===== src/rtl/voice_pkg.sv =====
// Shared types and constant helpers for the polyphonic voice allocator.
package voice_pkg;

   typedef enum logic {
      IDLE   = 1'b0,
      ACTIVE = 1'b1
   } vstate_e;

   function automatic int clog2(input int v);
      int r;
      r = 0;
      while ((1 << r) < v) r++;
      return r;
   endfunction

   // Position of the note-on/off flag inside a UART message.
   function automatic int on_bit(input int note_w);
      return note_w;
   endfunction

endpackage


===== src/rtl/voice_alloc_if.sv =====
// UART key-message strobe bundle from UART_RX into the voice allocator.
interface voice_alloc_if #(
   parameter int C_UART_DATA_WIDTH = 8
);
   logic                         UART_valid;
   logic                         UART_err;
   logic [C_UART_DATA_WIDTH-1:0] UART_msg;

   modport master (output UART_valid, UART_err, UART_msg);
   modport slave  (input  UART_valid, UART_err, UART_msg);
endinterface


===== src/rtl/ms_tick.sv =====
// 1 ms prescaler: tick_o is high for one cycle every C_CLK_FRQ/1000 cycles.
module ms_tick
   import voice_pkg::*;
#(
   parameter int C_CLK_FRQ = 100_000_000
) (
   input  logic clk,
   input  logic rst,
   output logic tick_o
);
   localparam int DIV = (C_CLK_FRQ / 1000 > 1) ? C_CLK_FRQ / 1000 : 1;
   localparam int CW  = (DIV > 1) ? clog2(DIV) : 1;

   logic [CW-1:0] cnt_q;

   assign tick_o = (cnt_q == CW'(DIV - 1));

   always_ff @(posedge clk) begin
      if (rst)         cnt_q <= '0;
      else if (tick_o) cnt_q <= '0;
      else             cnt_q <= cnt_q + CW'(1);
   end
endmodule


===== src/rtl/voice_alloc.sv =====
// Polyphonic voice allocator: maps UART note-on/off messages onto C_NUM_VOICES
// voices with retrigger, oldest-voice stealing and per-voice auto-release.
module voice_alloc
   import voice_pkg::*;
#(
   parameter int C_CLK_FRQ         = 100_000_000,
   parameter int C_NUM_VOICES      = 4,
   parameter int C_NOTE_WIDTH      = 7,
   parameter int C_NUM_KEYS        = 13,
   parameter int C_HOLD_MS         = 500,
   parameter int C_STEAL           = 1,
   parameter int C_UART_DATA_WIDTH = 8
) (
   input  logic                                 clk,
   input  logic                                 rst,
   voice_alloc_if.slave                         uart,
   output logic [C_NUM_VOICES-1:0]              voice_active,
   output logic [C_NUM_VOICES*C_NOTE_WIDTH-1:0] voice_note,
   output logic [C_NUM_VOICES-1:0]              voice_start,
   output logic [clog2(C_NUM_VOICES+1)-1:0]     active_cnt,
   output logic                                 evt_drop,
   output logic                                 evt_bad
);
   localparam int NV = C_NUM_VOICES;
   localparam int NW = C_NOTE_WIDTH;
   localparam int IW = (NV > 1) ? clog2(NV) : 1;
   localparam int HW = (C_HOLD_MS > 0) ? clog2(C_HOLD_MS + 1) : 1;
   localparam int CW = clog2(NV + 1);
   localparam int ON = on_bit(NW);

   if (C_UART_DATA_WIDTH < NW + 1) begin : g_err_width
      $error("voice_alloc: C_UART_DATA_WIDTH must be >= C_NOTE_WIDTH+1");
   end
   if (NV < 1 || NV > 16) begin : g_err_voices
      $error("voice_alloc: C_NUM_VOICES must be in 1..16");
   end
   if (C_UART_DATA_WIDTH > NW + 1) begin : g_sink
      logic unused_msg_hi;
      assign unused_msg_hi = ^uart.UART_msg[C_UART_DATA_WIDTH-1:NW+1];
   end

   vstate_e       st_q   [NV];
   vstate_e       st_d   [NV];
   logic [NW-1:0] note_q [NV];
   logic [NW-1:0] note_d [NV];
   logic [IW-1:0] rank_q [NV];
   logic [IW-1:0] rank_d [NV];
   logic [HW-1:0] hold_q [NV];
   logic [HW-1:0] hold_d [NV];
   logic [NV-1:0] start_q, start_d;
   logic [CW-1:0] cnt_q, cnt_d;
   logic          drop_q, drop_d, bad_q, bad_d;

   logic          tick, acc, is_on, hit, free_v, tgt_v, off_v;
   logic [NW-1:0] code;
   logic [IW-1:0] hit_idx, free_idx, old_idx, tgt;
   logic [NV-1:0] act, expire, rel, surv, is_tgt;

   ms_tick #(.C_CLK_FRQ(C_CLK_FRQ)) u_tick (
      .clk    (clk),
      .rst    (rst),
      .tick_o (tick)
   );

   always_comb begin
      int r;
      code     = uart.UART_msg[NW-1:0];
      is_on    = uart.UART_msg[ON];
      acc      = uart.UART_valid && !uart.UART_err && (int'(code) < C_NUM_KEYS);
      bad_d    = uart.UART_valid && !acc;
      act      = '0;
      expire   = '0;
      hit      = 1'b0;
      hit_idx  = '0;
      free_v   = 1'b0;
      free_idx = '0;
      old_idx  = '0;
      // Descending scan so the lowest-index free voice wins.
      for (int i = NV - 1; i >= 0; i--) begin
         act[i]    = (st_q[i] == ACTIVE);
         expire[i] = (C_HOLD_MS > 0) && act[i] && tick && (int'(hold_q[i]) == C_HOLD_MS - 1);
         if (act[i] && note_q[i] == code) begin
            hit     = 1'b1;
            hit_idx = IW'(i);
         end
         if (!act[i] || expire[i]) begin
            free_v   = 1'b1;
            free_idx = IW'(i);
         end
         if (act[i] && int'(rank_q[i]) == NV - 1) old_idx = IW'(i);
      end

      tgt_v  = 1'b0;
      tgt    = hit_idx;
      drop_d = 1'b0;
      if (acc && is_on) begin
         if (hit) begin
            tgt_v = 1'b1;
         end else if (free_v) begin
            tgt_v = 1'b1;
            tgt   = free_idx;
         end else if (C_STEAL != 0) begin
            tgt_v = 1'b1;
            tgt   = old_idx;
         end else begin
            drop_d = 1'b1;
         end
      end
      off_v = acc && !is_on && hit;

      is_tgt = '0;
      rel    = '0;
      surv   = '0;
      for (int i = 0; i < NV; i++) begin
         is_tgt[i] = tgt_v && (tgt == IW'(i));
         rel[i]    = expire[i] || (off_v && hit_idx == IW'(i));
         surv[i]   = act[i] && !rel[i] && !is_tgt[i];
      end

      // New age order: the target first, then survivors in their old order.
      cnt_d = '0;
      for (int i = 0; i < NV; i++) begin
         r = tgt_v ? 1 : 0;
         for (int k = 0; k < NV; k++) begin
            if (surv[k] && rank_q[k] < rank_q[i]) r++;
         end
         st_d[i]   = IDLE;
         note_d[i] = '0;
         rank_d[i] = '0;
         hold_d[i] = '0;
         if (is_tgt[i]) begin
            st_d[i]   = ACTIVE;
            note_d[i] = code;
         end else if (surv[i]) begin
            st_d[i]   = ACTIVE;
            note_d[i] = note_q[i];
            rank_d[i] = IW'(r);
            hold_d[i] = (tick && hold_q[i] != HW'(C_HOLD_MS)) ? hold_q[i] + HW'(1) : hold_q[i];
         end
         if (st_d[i] == ACTIVE) cnt_d = cnt_d + CW'(1);
      end
      start_d = is_tgt;
   end

   always_ff @(posedge clk) begin
      if (rst) begin
         for (int i = 0; i < NV; i++) begin
            st_q[i]   <= IDLE;
            note_q[i] <= '0;
            rank_q[i] <= '0;
            hold_q[i] <= '0;
         end
         start_q <= '0;
         cnt_q   <= '0;
         drop_q  <= 1'b0;
         bad_q   <= 1'b0;
      end else begin
         for (int i = 0; i < NV; i++) begin
            st_q[i]   <= st_d[i];
            note_q[i] <= note_d[i];
            rank_q[i] <= rank_d[i];
            hold_q[i] <= hold_d[i];
         end
         start_q <= start_d;
         cnt_q   <= cnt_d;
         drop_q  <= drop_d;
         bad_q   <= bad_d;
      end
   end

   for (genvar g = 0; g < NV; g++) begin : g_out
      assign voice_active[g]        = (st_q[g] == ACTIVE);
      assign voice_note[g*NW +: NW] = note_q[g];
   end
   assign voice_start = start_q;
   assign active_cnt  = cnt_q;
   assign evt_drop    = drop_q;
   assign evt_bad     = bad_q;
endmodule

===== src/flat_wrapper.sv =====
// flat-port wrapper written by rule: the top's interface ports become plain ports
module voice_alloc_flat import voice_pkg::*;
#(
   parameter int C_CLK_FRQ         = 100_000_000,
   parameter int C_NUM_VOICES      = 4,
   parameter int C_NOTE_WIDTH      = 7,
   parameter int C_NUM_KEYS        = 13,
   parameter int C_HOLD_MS         = 500,
   parameter int C_STEAL           = 1,
   parameter int C_UART_DATA_WIDTH = 8
)
  (clk, rst, voice_active, voice_note, voice_start, active_cnt, evt_drop, evt_bad, uart_UART_valid, uart_UART_err, uart_UART_msg);
  voice_alloc_if #(.C_UART_DATA_WIDTH(C_UART_DATA_WIDTH)) uart_i ();
  input  logic clk;
  input  logic rst;
  output logic [C_NUM_VOICES-1:0] voice_active;
  output logic [C_NUM_VOICES*C_NOTE_WIDTH-1:0] voice_note;
  output logic [C_NUM_VOICES-1:0] voice_start;
  output logic [clog2(C_NUM_VOICES+1)-1:0] active_cnt;
  output logic evt_drop;
  output logic evt_bad;
  input wire logic [$bits(uart_i.UART_valid)-1:0] uart_UART_valid;
  input wire logic [$bits(uart_i.UART_err)-1:0] uart_UART_err;
  input wire logic [$bits(uart_i.UART_msg)-1:0] uart_UART_msg;
  assign uart_i.UART_valid = uart_UART_valid;
  assign uart_i.UART_err = uart_UART_err;
  assign uart_i.UART_msg = uart_UART_msg;
  voice_alloc #(.C_CLK_FRQ(C_CLK_FRQ), .C_NUM_VOICES(C_NUM_VOICES), .C_NOTE_WIDTH(C_NOTE_WIDTH), .C_NUM_KEYS(C_NUM_KEYS), .C_HOLD_MS(C_HOLD_MS), .C_STEAL(C_STEAL), .C_UART_DATA_WIDTH(C_UART_DATA_WIDTH)) u_core (.clk(clk), .rst(rst), .uart(uart_i), .voice_active(voice_active), .voice_note(voice_note), .voice_start(voice_start), .active_cnt(active_cnt), .evt_drop(evt_drop), .evt_bad(evt_bad));
endmodule

===== config.mk =====
export PLATFORM = ihp-sg13g2
export DESIGN_NAME = voice_alloc_flat
export DESIGN_NICKNAME = d
export VERILOG_FILES = /design/src/rtl/voice_pkg.sv /design/src/rtl/voice_alloc_if.sv /design/src/rtl/ms_tick.sv /design/src/rtl/voice_alloc.sv /design/src/flat_wrapper.sv
export SDC_FILE = /design/constraint.sdc
export NUM_CORES = 1
export LEC_CHECK = 0
export BUFFER_PORTS_ARGS = -buffer_cell sg13g2_buf_2
export CORE_MARGIN = 20
export CORE_UTILIZATION = 59
export DETAILED_ROUTE_END_ITERATION = 6
export PLACE_DENSITY_LB_ADDON = 0.12
export SYNTH_ARGS = -nofsm -noshare
export SYNTH_HDL_FRONTEND = slang
export SYNTH_HIERARCHICAL = 1
export SYNTH_SLANG_ARGS = --single-unit

===== constraint.sdc =====
create_clock -name clk -period 2.46 [get_ports clk]
set_input_delay 0.738 -clock clk [delete_from_list [all_inputs] [get_ports clk]]
set_output_delay 0.738 -clock clk [all_outputs]
set_load 0.1 [all_outputs]

==> impl_metrics.ini <==
[worst_setup_path]
cp_top_family = simple AND/OR/NAND/NOR gates
path_cells = nor4_1 > nand3_1 > nor2_2 > buf_8 > nand3_1 > buf_1 > nor2_1 > a221oi_1 > nand2b_2 > buf_1 > a21o_1 > a221oi_1 > buf_2 > a22oi_1 > or2_1 > a221oi_1
crit_path_end_kind = flop
critPathMaxFanout = 7
arrival_ns = 2.67
timing_worst_setup_path_type = flop to flop
slowest_delay_ns = 0.21
crit_slowest_cell = dfrbpq_1
critPathRequiredTime_ns = 2.65
cpMostUsedCell = a221oi_1
start_kind = flop
path_buf_inv = 4

[synthesis]
synth_area_sq_um = 9430
postSynthAreaPerCell_sq_um = 15.4
ys_types = 33
synth-seq-cells = 89
synth_warnings = 5
ys_seq_area_share_pct = 46.2
netlist_instances = 611

[power_and_ir_drop]
switchingPower_mw = 0.462
switching_share_pct = 15.7
peakVddDrop_mv = 2.71
p_leak_nw = 301
p_int_mw = 2.48
p_seq_share_pct = 66.8
finalPower_mw = 2.94
power_frac_comb_pct = 3.6
p_per_area_nw_per_um2 = 263
p_clk_share_pct = 29.6

[cts]
cts_tree = done
clock_sinks = 89
root_buffer = buf_4
cts_made_buffers = 17
cts_buffer_depth = 2
clk_latency_ns = 0.34
htree_levels = 4
hold_buffers = 0
path_clk_slew_ns = 0.04

[floorplan]
coreArea_sq_um = 15300
fp.dieW_microns = 166
fp.dieH_microns = 166
ioPinCount = 53
std_cell_rows = 32
taps = 0
die_area_sq_um = 27700
initial_utilization_pct = 61.8

[place]
dpl.hpwl_microns = 13500
dp.cells = 764
port_buffers = 39
gp_congestion = 0.540
post_dp_cell_area_sq_um = 10500
dp_slack_ns = -0.109

[final_layout]
syn_to_final_growth_pct = 18.8
nets = 811
drive_above_1_share_pct = 10.7
layout_commonest_cell = tiehi
final_cell_mix = 89 x tiehi, 85 x dfrbpq_1, 80 x nor2_1, 64 x buf_1, 49 x inv_1
fin_util_pct = 73.4
design_area_sq_um = 11200
final_cells = 804
n_antenna_cell = 0

[global_route]
grt_pass1_vias = 4488
grt_antenna_before_repair = 0
grt_pass1_wl_microns = 27700
grt_max_degree = 17
gr-total-overflow = 0
grt.total_usage_pct = 8.43

[timing]
setup_viol = 1
hold_slack_ns = 0.312
timing.setup.tns_ns = -0.0201
fmax_mhz = 403
drv_fanout = 1
hold_viol = 0
finalCriticalPeriod_ns = 2.48
layout_setup_ws_ns = -0.0201
rsz0062_at_grt = yes
period_share_pct = 101
fin_worst_skew_ns = 0.00788
relSlewSlack_pct = 82.4
worst_slew_pin_slew_ns = 0.442
slew_violations = 0

[flow_run]
drv_cap = 0

[outcome]
violations = max-fanout violations, negative setup slack
status = finished with violations

[detailed_routing]
via_per_inst = 5.84
final_antenna_net_count = 0
wl_per_cell_microns = 22.2
wl_microns = 17800
drc = 0
first_pass_iters = 5
vias = 4692
drt_iter0_markers = 318

[min_path]
hold_path_class = flop to flop
-- synthesized netlist by cell type, drive strengths merged --
master | instances | area (sq um)
dfrbpq | 89 | 4360
nor2 | 82 | 595
buf | 45 | 399
nand2 | 44 | 330
inv | 42 | 229
xor2 | 38 | 552
xnor2 | 34 | 494
nor3 | 27 | 252
nand2b | 26 | 236
nand3 | 21 | 191
nand4 | 19 | 207
a221oi | 18 | 261
o21ai | 18 | 163
a21oi | 17 | 154
a22oi | 17 | 184
nor4 | 14 | 163
and2 | 12 | 109
nor2b | 9 | 81.6
or3 | 9 | 114
and3 | 6 | 76.2
nand3b | 6 | 76.2
or2 | 6 | 54.4
a21o | 3 | 38.1
and4 | 3 | 43.5
or4 | 3 | 43.5
tiehi | 2 | 14.5
tielo | 1 | 7.26
-- worst paths after layout --
check                           cells after the start  slack, ns                               start                          endpoint
worst max-delay path                               16      -0.02  u_core/u_tick/cnt_q[11]$_SDFF_PP0_    u_core/rank_q[3][1]$_SDFF_PP0_
worst min-delay path                                2       0.31    u_core/note_q[1][0]$_SDFFE_PP0P_  u_core/note_q[1][0]$_SDFFE_PP0P_
worst max register to register                     16      -0.02  u_core/u_tick/cnt_q[11]$_SDFF_PP0_    u_core/rank_q[3][1]$_SDFF_PP0_
worst min register to register                      2       0.31    u_core/note_q[1][0]$_SDFFE_PP0P_  u_core/note_q[1][0]$_SDFFE_PP0P_
-- kinds of logic after synthesis --
group	synth area share, %
simple gates	27.3
flops	46.2
compound gates	8.50
xor+xnor	11.1
other cells	0.231
buf+inv	6.66
-- sequential cells by signal (all words and copies together), names as in the netlist --
signal and cells:
u_core/active_cnt 3, u_core/st_q 4, u_core/rank_q 8, u_core/note_q 16
u_core/hold_q 36, u_core/voice_start 4, u_core/evt_bad 1, u_core/u_tick/cnt_q 17
-- timing repair --
action / in CTS / in global routing
setup buffers: 0 / 16
gates resized for setup: 2 / 18
endpoints found under the setup margin: 1 / 49
pin swaps: 0 / 16
-- metal layers --
layer	global-route usage, %	up-vias	wire length (microns)
Metal5	0	-	28
Metal3	13.0	190	7600
Metal4	0.388	4	1070
Metal2	21.4	2097	9110
Metal1	-	2401	-
-- layout make-up --
cell class | instances | area [sq um]
Multi-Input combinational cell | 432 | 4480
Fill cell | 720 | 4070
Inverter | 42 | 229
Sequential cell | 89 | 4370
Clock inverter | 7 | 38.1
Tie cell | 102 | 740
Timing Repair Buffer | 115 | 953
Clock buffer | 17 | 392
-- power by group through the flow --
stage | sequential (mW) | clock, mW | combinational [mW]
6_report | 1.96 | 0.871 | 0.105
5_1_grt | 1.96 | 0.938 | 0.114
3_5_place_dp | 1.99 | 0 | 0.101
4_1_cts | 1.96 | 0.893 | 0.101
2_1_floorplan | 1.99 | 0 | 0.0854
3_3_place_gp | 1.99 | 0 | 0.0993
-- tightest hold or removal path, cell delays in order, from the launching register on --
cell	delay, ns
dfrbpq_1	0.20
nand2_1	0.04
o21ai_1	0.04
(Power assumes the default switching activity.)
